--- src/rtl/ex_issue_stage.sv ---
// Execute-issue pipeline register: resolves operand forwarding (EX > MEM > WB
// > register file), detects load-use hazards, and holds one instruction for
// the ALU under a valid/ready handshake on both sides.
module ex_issue_stage (
  input  logic        clk,
  input  logic        reset,
  input  logic        id_valid,
  output logic        id_ready,
  input  logic [31:0] id_pc,
  input  logic [31:0] id_rs_val,
  input  logic [31:0] id_rt_val,
  input  logic [31:0] id_imm,
  input  logic [4:0]  id_rs,
  input  logic [4:0]  id_rt,
  input  logic [4:0]  id_rd,
  input  logic [4:0]  id_sa,
  input  logic        id_use_rs,
  input  logic        id_use_rt,
  input  logic        id_src_a_sa,
  input  logic        id_src_b_imm,
  input  logic        id_reg_we,
  input  logic        id_mem_rd,
  input  logic [5:0]  id_alu_op,
  input  logic        flush,
  input  logic [31:0] alu_result,
  input  logic        mem_fwd_we,
  input  logic [4:0]  mem_fwd_rd,
  input  logic [31:0] mem_fwd_data,
  input  logic        wb_fwd_we,
  input  logic [4:0]  wb_fwd_rd,
  input  logic [31:0] wb_fwd_data,
  output logic        ex_valid,
  input  logic        ex_ready,
  output logic [31:0] alu_a,
  output logic [31:0] alu_b,
  output logic [31:0] ex_store_data,
  output logic [31:0] ex_pc,
  output logic [5:0]  alu_op,
  output logic [4:0]  ex_rd,
  output logic        ex_reg_we,
  output logic        ex_mem_rd,
  output logic [15:0] stall_cnt
);

  logic        ex_fwd_en;
  logic        load_use;
  logic        transfer;
  logic [31:0] fwd_rs;
  logic [31:0] fwd_rt;

  // A held load cannot forward: its data only exists once it reaches MEM.
  assign ex_fwd_en = ex_valid && ex_reg_we && !ex_mem_rd && (ex_rd != '0);

  assign load_use = id_valid && ex_valid && ex_mem_rd && ex_reg_we && (ex_rd != '0) &&
                    ((id_use_rs && (id_rs == ex_rd)) || (id_use_rt && (id_rt == ex_rd)));

  assign id_ready = (!ex_valid || ex_ready) && !load_use && !flush;
  assign transfer = id_valid && id_ready;

  // Forwarded rs value; register 0 always reads the register file.
  always_comb begin
    fwd_rs = id_rs_val;
    if (id_rs != '0) begin
      if (ex_fwd_en && (ex_rd == id_rs))                fwd_rs = alu_result;
      else if (mem_fwd_we && (mem_fwd_rd == id_rs))     fwd_rs = mem_fwd_data;
      else if (wb_fwd_we && (wb_fwd_rd == id_rs))       fwd_rs = wb_fwd_data;
    end
  end

  // Forwarded rt value; same priority as rs.
  always_comb begin
    fwd_rt = id_rt_val;
    if (id_rt != '0) begin
      if (ex_fwd_en && (ex_rd == id_rt))                fwd_rt = alu_result;
      else if (mem_fwd_we && (mem_fwd_rd == id_rt))     fwd_rt = mem_fwd_data;
      else if (wb_fwd_we && (wb_fwd_rd == id_rt))       fwd_rt = wb_fwd_data;
    end
  end

  // Pipeline register: reset > flush > capture > drain > hold.
  // Flush and drain clear only valid/control bits; data keeps its last value.
  always_ff @(posedge clk) begin
    if (reset) begin
      ex_valid      <= 1'b0;
      alu_a         <= '0;
      alu_b         <= '0;
      ex_store_data <= '0;
      ex_pc         <= '0;
      alu_op        <= '0;
      ex_rd         <= '0;
      ex_reg_we     <= 1'b0;
      ex_mem_rd     <= 1'b0;
    end else if (flush) begin
      ex_valid  <= 1'b0;
      ex_reg_we <= 1'b0;
      ex_mem_rd <= 1'b0;
    end else if (transfer) begin
      ex_valid      <= 1'b1;
      alu_a         <= id_src_a_sa ? {27'b0, id_sa} : fwd_rs;
      alu_b         <= id_src_b_imm ? id_imm : fwd_rt;
      ex_store_data <= fwd_rt;
      ex_pc         <= id_pc;
      alu_op        <= id_alu_op;
      ex_rd         <= id_rd;
      ex_reg_we     <= id_reg_we;
      ex_mem_rd     <= id_mem_rd;
    end else if (ex_ready) begin
      ex_valid  <= 1'b0;
      ex_reg_we <= 1'b0;
      ex_mem_rd <= 1'b0;
    end
  end

  // Saturating count of load-use stall cycles.
  always_ff @(posedge clk) begin
    if (reset) begin
      stall_cnt <= '0;
    end else if (load_use && (stall_cnt != '1)) begin
      stall_cnt <= stall_cnt + 16'd1;
    end
  end

endmodule

--- config.mk ---
export PLATFORM = asap7
export DESIGN_NAME = ex_issue_stage
export DESIGN_NICKNAME = d
export VERILOG_FILES = /design/src/rtl/ex_issue_stage.sv
export SDC_FILE = /design/constraint.sdc
export NUM_CORES = 1
export LEC_CHECK = 0
export ABC_AREA = 0
export BUFFER_PORTS_ARGS = -buffer_cell BUFx2_ASAP7_75t_R
export CAP_MARGIN = 0
export CORE_ASPECT_RATIO = 0.75
export CORE_UTILIZATION = 45
export CORNER = WC
export CTS_CLUSTER_DIAMETER = 50
export DETAILED_ROUTE_END_ITERATION = 7
export PLACE_DENSITY = 0.71
export SYNTH_ARGS = -nofsm -noshare
export SYNTH_HDL_FRONTEND = slang
export SYNTH_SLANG_ARGS = --single-unit
--- constraint.sdc ---
# times in ps, capacitances in fF
create_clock -name clk -period 1315 [get_ports clk]
set_clock_uncertainty 15 [all_clocks]
set_input_delay 263 -clock clk [delete_from_list [all_inputs] [get_ports clk]]
set_output_delay 263 -clock clk [all_outputs]
set_load 2 [all_outputs]
## After elaboration in Yosys (flattened, before gate mapping)

Cells that the tools add are included.
W data, S select, Z words.

- Bits in registers: 158
- Input port bits: 273
- Output and inout port bits: 159
- Logic and storage cells: 67

- Add/subtract/negate cells: 1
- Equality and inequality tests: 9
- Mux-type cells: 14
- Bitwise operators: 1
- Reduce and logical (&&, ||, !) cells: 32

Operators by type and width:

| kind | count |
|---|---|
| $mux W32 | 10 |
| $eq A5 B5 Y1 | 8 |
| $logic_and A1 B1 Y1 | 20 |
| $add A16 B1 Y16 const B | 1 |
| $ne A16 B16 Y1 const B | 1 |
| $reduce_bool A5 Y1 | 3 |
| $logic_not A1 Y1 | 4 |
| $mux W1 | 4 |
| $logic_or A1 B1 Y1 | 2 |
| $reduce_and A2 Y1 | 1 |
| $reduce_bool A2 Y1 | 1 |
| $reduce_or A2 Y1 | 1 |
| $not A1 Y1 | 1 |

## Depth between registers and ports, before layout

Gate-level depths: netlist of the first run.

- Depth in word-level cells: 10
- Mapped depth: 9

## Worst setup path before layout of the first run

Ideal clock, no wire load.

- Path kind: in2out
- Start point: input port id_rs[4]
- End point: output port id_ready
- Arrival: 594.5 ps
- Data required time: 1,037.0 ps
- Setup slack: 442.5 ps
- Stages: 7
- Cells stage by stage: BUFx3 > XNOR2x1 > OR5x1 > OA22x2 > OR2x2 > OA211x2 > BUFx2

- Longest elaborated chain between the ends: 7

RTL lines:

| item | RTL line | RTL |
|---|---|---|
| start, declared | 13 | `input logic [4:0] id_rs,` |
| $eq A5 B5 Y1 | 55 | `((id_use_rs && (id_rs == ex_rd)) \|\| (id_use_rt && (id_rt == ex_rd)));` |
| $logic_and A1 B1 Y1 | 55 |  |
| $logic_or A1 B1 Y1 | 55 |  |
| $logic_and A1 B1 Y1 | 54 | `assign load_use = id_valid && ex_valid && ex_mem_rd && ex_reg_we && (ex_rd != '0) &&` |
| $logic_not A1 Y1 | 57 | `assign id_ready = (!ex_valid \|\| ex_ready) && !load_use && !flush;` |
| $logic_and A1 B1 Y1 (2 in series) | 57 |  |
| end, declared | 8 | `output logic id_ready,` |

No other way between the ends.

## Final worst setup path of the first run

- Start point: input port id_rs[3]
- End point: output port id_ready

Same word-level chain as after synthesis.

==> results of run 1 <==
-- sequential cells by signal (all words and copies together), names as in the netlist --
| register | cells |
|---|---|
| alu_a | 32 |
| alu_b | 32 |
| alu_op | 6 |
| ex_mem_rd | 1 |
| ex_pc | 32 |
| ex_rd | 5 |
| ex_reg_we | 1 |
| ex_store_data | 32 |
| ex_valid | 1 |
| stall_cnt | 16 |
-- final timing paths --
kind | cells past startpoint | slack, ps | from | end
worst min register to register | 1 | 79 | stall_cnt[15] | stall_cnt[15]
worst max register to register | 7 | 545 | ex_rd[2] | ex_pc[28]
worst min-delay path | 1 | 79 | stall_cnt[15] | stall_cnt[15]
worst max-delay path | 7 | 396 | id_rs[3] | id_ready
-- report_power, final --
part	switching (mW)	internal, mW	total, mW
clock network	0.0559	0.0899	0.146
registers	0.00267	0.120	0.123
logic	0.0330	0.0355	0.0703
-- stage by stage --
stage	instances	utilization (%)	total power, mW	setup slack [ps]
CTS	1688	53.9	0.341	397
global route	1688	53.9	0.348	387
global placement	1656	51.2	0.196	389
floorplan	1288	-	0.176	442
detailed placement	1656	51.2	0.197	385
finish	1688	53.9	0.340	396
-- synthesized netlist by cell type (42+ instances only) --
cell type / count
INVx1: 172
NOR2x1: 42
OA211x2: 91
AO21x1: 64
BUFx3: 80
OA21x2: 102
DFFHQNx1: 158
AO22x1: 62
AO221x1: 99
OR2x2: 53
AND3x1: 67
BUFx2: 103
-- layout make-up --
type	count	area (sq um)	share of cell area (%)
repair buffers	447	32.7	17.9
multi-input cells	761	84.3	46.0
clock buffers	21	6.59	3.60
flip-flops and latches	158	46.1	25.2
well taps	118	3.44	1.88
inverters	172	7.57	4.13
clock inverters	11	2.42	1.32
-- logic make-up (layout without fill, tap and decap cells) --
family	after synthesis	after routing	share of synthesized area (%)
AOI/OAI and AO/OA	474	474	36.5
xor gates and xnor gates	30	30	3.14
buffers and inverters	369	651	15.5
DFF	158	158	29.8
and+or+nand+nor	257	257	15.0
-- layer usage --
layer	track usage, %	vias up	wire, um
M7	0	-	0
M6	0	0	0
M5	5.05	0	319
M4	7.32	292	857
M3	23.0	1432	1970
M2	32.1	7163	1810
M1	-	5078	-
-- worst max-delay path, stage by stage --
cell and delay (ps):
BUFx2 33, XNOR2x2 60, OR5x1 88, OA22x2 60, OR2x2 43, OA211x2 56, BUFx2 36
==> impl_metrics.ini, run 1 <==
[cells_and_area]
final_cell_mix = BUFx2 (445), INVx1 (171), DFFHQNx1 (158)
diodes = 0
drive_gt1_share_pct = 51.1
nNetsFinal = 1830
area_growth_pct = 18.6
layout_commonest_cell = BUFx2
design_area_sq_um = 183
fill_cells = 1845

[grt]
grt_util_all_layers_pct = 13.6
overflow = 0
grt_pass1_wl_um = 7200
grt_max_degree = 122
grt_pass1_vias = 12400

[synthesis]
synthArstFlopShare_pct = 0
ys_ff_latch = 158
ys_top_cells_by_area = DFFHQNx1 (30%), AO221x1 (9.4%), OA211x2 (6.9%)
syn_area_per_cell_sq_um = 0.120
syn_nets = 1561
netlist_instances = 1288
synth.largest_area_cell = DFFHQNx1
synth.top_cell.area_share_pct = 29.8
yosysUniqueCellTypes = 35
yosys_warnings = 1
synth_ff_type = DFFHQNx1
seq_area_frac_synth_pct = 29.8
synth.cell_area_sq_um = 154

[clock_network]
cts_tree = done
root_buffer = BUFx8
clockBufferDepth = 2
clkLatencyLatePin_ps = 117
cts_setup_buffers = 0
htreeDepth = 4
holdBufCountCts = 0
cts_repair_resize_count = 0
clk_pin_slew_ps = 21
numCtsBuffers = 17
cts_sinks = 158

[route]
drt_pass1_iterations = 5
wl_um = 4960
detail-route-antenna-nets = 0
drt-initial-drc-count = 439
drc = 0
detail_route.wl_per_cell_um = 2.94
num_vias = 14000
via_per_inst = 8.27

[pwr]
power.density_mw_per_mm2 = 1860
leakage_nw = 2360
vdd_drop_max_mv = 1.28

[die]
die_w_um = 23.4
dieArea_sq_um = 422
pin_count = 432
core_area_sq_um = 340
die_y_um = 18.0
start_util_pct = 45.4
rows = 59

[timing]
final.min_clock_period_ps = 919
slew_headroom_pct = 6.15
hold_viol_final = 0
fmax_mhz = 1090
rsz0062_at_grt = false
tightest_slew_ps = 300
period_share_pct = 69.9
setup_viol_count_final = 0
final_max_slew_viol_count = 0
fin_tns_setup_ps = 0
whs_ps = 79.2

[critical_path]
worstPathRequired_ps = 1037
worstSetupPathType = input pin to primary output
arrival_ps = 641
critPathLaunchType = input pin
cp_max_fo = 7
end_kind = primary output

[hold_path]
hold_path_class = flip-flop to flip-flop

[placement]
portBuffers = 431
hpwl_um = 3660
gp_congestion = 0.591
dpl_cell_area_sq_um = 174

[run]
maxCapViolCount = 0

[status]
status = complete, no violations
Power figures use the tool's default switching activity.
==> run 2: changes to the inputs <==
--- a/config.mk
+++ b/config.mk
@@ -5,7 +5,7 @@
 export SDC_FILE = /design/constraint.sdc
 export NUM_CORES = 1
 export LEC_CHECK = 0
-export ABC_AREA = 0
+export ABC_AREA = 1
 export BUFFER_PORTS_ARGS = -buffer_cell BUFx2_ASAP7_75t_R
 export CAP_MARGIN = 0
 export CORE_ASPECT_RATIO = 0.75
==> constraint.sdc (replaced) <==
# times in ps, capacitances in fF
create_clock -name clk -period 750 [get_ports clk]
set_clock_uncertainty 15 [all_clocks]
set_input_delay 150 -clock clk [delete_from_list [all_inputs] [get_ports clk]]
set_output_delay 150 -clock clk [all_outputs]
set_load 2 [all_outputs]
==> impl_metrics.ini, run 2 <==
[clock_network]
root_buffer = BUFx8
clk_pin_slew_ps = 21
cts_tree = done
cts_setup_buffers = 0
numCtsBuffers = 17
clkLatencyLatePin_ps = 118
holdBufCountCts = 0
htreeDepth = 4
clockBufferDepth = 2
cts_sinks = 158
cts_repair_resize_count = 0

[timing]
tightest_slew_ps = 311
fmax_mhz = 1470
slew_headroom_pct = 2.67
rsz0062_at_grt = false
fin_tns_setup_ps = 0
final.min_clock_period_ps = 681
hold_viol_final = 0
period_share_pct = 90.8
setup_viol_count_final = 0
final_max_slew_viol_count = 0

[critical_path]
arrival_ps = 516
cp_max_fo = 6
worstSetupPathType = flip-flop to primary output
worstPathRequired_ps = 585
critPathLaunchType = flip-flop
end_kind = primary output

[grt]
grt_pass1_vias = 15100
grt_util_all_layers_pct = 13.1
grt_max_degree = 65
grt_pass1_wl_um = 8280
overflow = 0

[synthesis]
netlist_instances = 1599
ys_ff_latch = 158
synthArstFlopShare_pct = 0
synth.largest_area_cell = DFFHQNx1
synth_ff_type = DFFHQNx1
ys_top_cells_by_area = DFFHQNx1 (24%), AOI21x1 (19%), OAI21x1 (15%)
synth.cell_area_sq_um = 189
yosys_warnings = 1
post-synth-top-count-cell = AOI21x1
synth_commonest_cells = AOI21x1 (307), OAI21x1 (242), INVx1 (234)
synth.top_cell.area_share_pct = 24.4
syn_area_per_cell_sq_um = 0.118
seq_area_frac_synth_pct = 24.4
yosysUniqueCellTypes = 30
syn_nets = 1872

[cells_and_area]
layout_commonest_cell = BUFx2
nNetsFinal = 2241
final_cell_mix = BUFx2 (447), AOI21x1 (307), OAI21x1 (242)
drive_gt1_share_pct = 31.9
seqCellArea_sq_um = 46.1
area_growth_pct = 19.4
fill_cells = 2216
multi_input_area_sq_um = 122
diodes = 0

[die]
rows = 65
die_w_um = 25.7
pin_count = 432
core_area_sq_um = 414
die_y_um = 19.7
start_util_pct = 45.6
dieArea_sq_um = 507

[hold_path]
hold_path_class = input pin to flip-flop

[pwr]
power.density_mw_per_mm2 = 2630
leakage_nw = 2780
vdd_drop_max_mv = 1.30
finalPower_uw = 593

[placement]
gp_congestion = 0.591
hpwl_um = 4270
portBuffers = 431

[route]
detail_route.wl_per_cell_um = 2.62
num_vias = 15700
drt_pass1_iterations = 4
drc = 0
drt-initial-drc-count = 203
detail-route-antenna-nets = 0
via_per_inst = 7.43
wl_um = 5530

[status]
status = complete, no violations

[run]
maxCapViolCount = 0
## run 2: path summary, 6_finish.rpt
kind                      start            end  slack (ps)  cells past startpoint
setup / recovery       ex_rd[3]       id_ready          69                      6
hold / removal        id_pc[31]      ex_pc[31]          51                      3
setup reg to reg       ex_rd[3]   stall_cnt[6]         124                     10
hold reg to reg   stall_cnt[15]  stall_cnt[15]          65                      1
## run 2: routing by layer
metal	global-route usage, %	wire [um]	up-vias
M7	0	0	-
M6	0	0	0
M5	4.55	328	0
M4	5.17	609	295
M3	25.1	2510	1054
M2	29.4	2080	8389
M1	-	-	5942
## run 2: cells by family (layout without fill, tap and decap cells)
group | Yosys count | in the layout | share of synthesized area, %
AO/OA/AOI/OAI | 625 | 625 | 39.6
XOR/XNOR | 52 | 52 | 4.44
buffers and inverters | 363 | 743 | 10.9
AND/OR/NAND/NOR | 401 | 401 | 20.6
flip-flops | 158 | 158 | 24.4
## run 2: area by class of cell
type / count / share of cell area, %
Sequential cell: 158 / 20.4
Tap cell: 130 / 1.68
Inverter: 239 / 4.74
Clock inverter: 10 / 0.543
Multi-Input combinational cell: 1078 / 54.2
Timing Repair Buffer: 474 / 15.9
Clock buffer: 20 / 2.49
## run 2: critical path: stages (launching register included)
cell and delay [ps]:
DFFHQNx1 119, XNOR2x1 54, NOR2x1 41, NAND3x1 39, NAND2x1 23, AOI21x1 61
BUFx2 58
## run 2: through the flow
step	instances	hold WS (ps)	cell area, sq um	setup WS (ps)	utilization, %
after floorplan	1599	61.3	189	165	-
after global placement	2079	63.8	219	80.6	52.8
after detailed placement	2079	64.9	219	73.2	52.8
after CTS	2109	45.3	226	68.7	54.5
after global routing	2109	46.3	226	48.4	54.5
final	2109	50.9	226	69.3	54.5
## run 2: power breakdown
part	switching, mW	internal [mW]	total [mW]
Sequential	0.00529	0.210	0.216
Clock	0.0937	0.131	0.225
Combinational	0.0898	0.0599	0.152
Total	0.189	0.401	0.593
==> run 3: changes to the inputs <==
--- a/config.mk
+++ b/config.mk
@@ -8,7 +8,6 @@
 export ABC_AREA = 1
 export BUFFER_PORTS_ARGS = -buffer_cell BUFx2_ASAP7_75t_R
 export CAP_MARGIN = 0
-export CORE_ASPECT_RATIO = 0.75
 export CORE_UTILIZATION = 45
 export CORNER = WC
 export CTS_CLUSTER_DIAMETER = 50
==> impl_metrics.ini, run 3 (synthesis results as in run 2) <==
[status]
status = complete, no violations

[critical_path]
end_kind = primary output
arrival_ps = 530
cp_max_fo = 6
worstPathRequired_ps = 585
worstSetupPathType = flip-flop to primary output
reg2reg_slack_ps = 120
critPathLaunchType = flip-flop

[placement]
portBuffers = 431
hpwl_um = 4200
place_inst = 2102
gp_congestion = 0.580
dpl_cell_area_sq_um = 220

[route]
detail_route.wl_per_cell_um = 2.54
via_per_inst = 7.34
detail-route-antenna-nets = 0
drt-initial-drc-count = 183
wl_m2_um = 1920
top_layer = M5
m4WireLength_um = 598
drc = 0
wl_m3_um = 2550
wl_um = 5410
drt_pass1_iterations = 4
num_vias = 15700

[clock_network]
clk_pin_slew_ps = 27
holdBufCountCts = 0
cts_sinks = 158
cts_setup_buffers = 0
cts_tree = done
clkLatencyLatePin_ps = 131
root_buffer = BUFx4
htreeDepth = 4
cts_repair_resize_count = 0
clockBufferDepth = 2
numCtsBuffers = 17

[die]
dieArea_sq_um = 506
pin_count = 432
core_area_sq_um = 414
start_util_pct = 45.6
die_y_um = 22.5
die_w_um = 22.5
rows = 75

[pwr]
vdd_drop_max_mv = 1.11
finalPower_uw = 558
leakage_nw = 2790
power.density_mw_per_mm2 = 2470

[cells_and_area]
final_cell_mix = BUFx2 (441), AOI21x1 (307), OAI21x1 (242)
layout_commonest_cell = BUFx2
drive_gt1_share_pct = 32.0
fin_util_pct = 54.5
diodes = 0
nNetsFinal = 2244
area_growth_pct = 19.5
design_area_sq_um = 226
instances_no_fill = 2133

[hold_path]
hold_path_class = input pin to flip-flop

[timing]
final.min_clock_period_ps = 695
rsz0062_at_grt = false
fmax_mhz = 1440
final_max_slew_viol_count = 0
setup_viol_count_final = 0
slew_headroom_pct = 7.80
hold_viol_final = 0
fin_tns_setup_ps = 0
tightest_slew_ps = 295
period_share_pct = 92.6

[grt]
grt_util_all_layers_pct = 12.9
grt_pass1_vias = 14900
grt_pass1_wl_um = 8180
overflow = 0
grt_max_degree = 65

[run]
maxCapViolCount = 0
==> run 3: metrics by stage <==
step	hold WS [ps]	worst slack, ps
final	36.5	55.4
after global routing	24.4	27.3
after CTS	28.1	44.9
after detailed placement	65.7	73.0
after global placement	63.7	82.4
after floorplan	61.3	165
==> run 3: metal layers <==
layer  track usage (%)  vias to the layer above
M2                27.2                     8436
M7                   0                        -
M5                5.45                        0
M1                   -                     5945
M6                   0                        0
M3                25.6                     1003
M4                5.12                      267
==> run 3: final cells by class <==
type                       count  area [sq um]
clock buffer                  22          4.64
clock inverter                 9          1.05
tap                          150          4.37
multi-input combinational   1078           122
fill                        2278           189
sequential                   158          46.1
inverter                     239          10.7
timing repair buffer         477          36.7
==> run 3: worst paths after layout <==
path,cells past startpoint,end,start
worst max-delay path,6,id_ready,ex_rd[3]
worst min-delay path,3,ex_pc[23],id_pc[23]
worst max register to register,9,alu_b[19],ex_rd[3]
worst min register to register,1,stall_cnt[15],stall_cnt[15]
==> run 3: report_power, final <==
group          switching, mW  total, mW  internal, mW  leakage, nW
registers            0.00519      0.215         0.210          422
logic                 0.0890      0.152        0.0609         2260
clock network         0.0830      0.190         0.107          110
total                  0.177      0.558         0.378         2790
==> run 3: worst max-delay path: stages, from the launching register on <==
cell and delay (ps):
DFFHQNx1 123, XNOR2x1 55, NOR2x1 41, NAND3x1 38
NAND2x1 20, AOI21x1 61, BUFx2 59
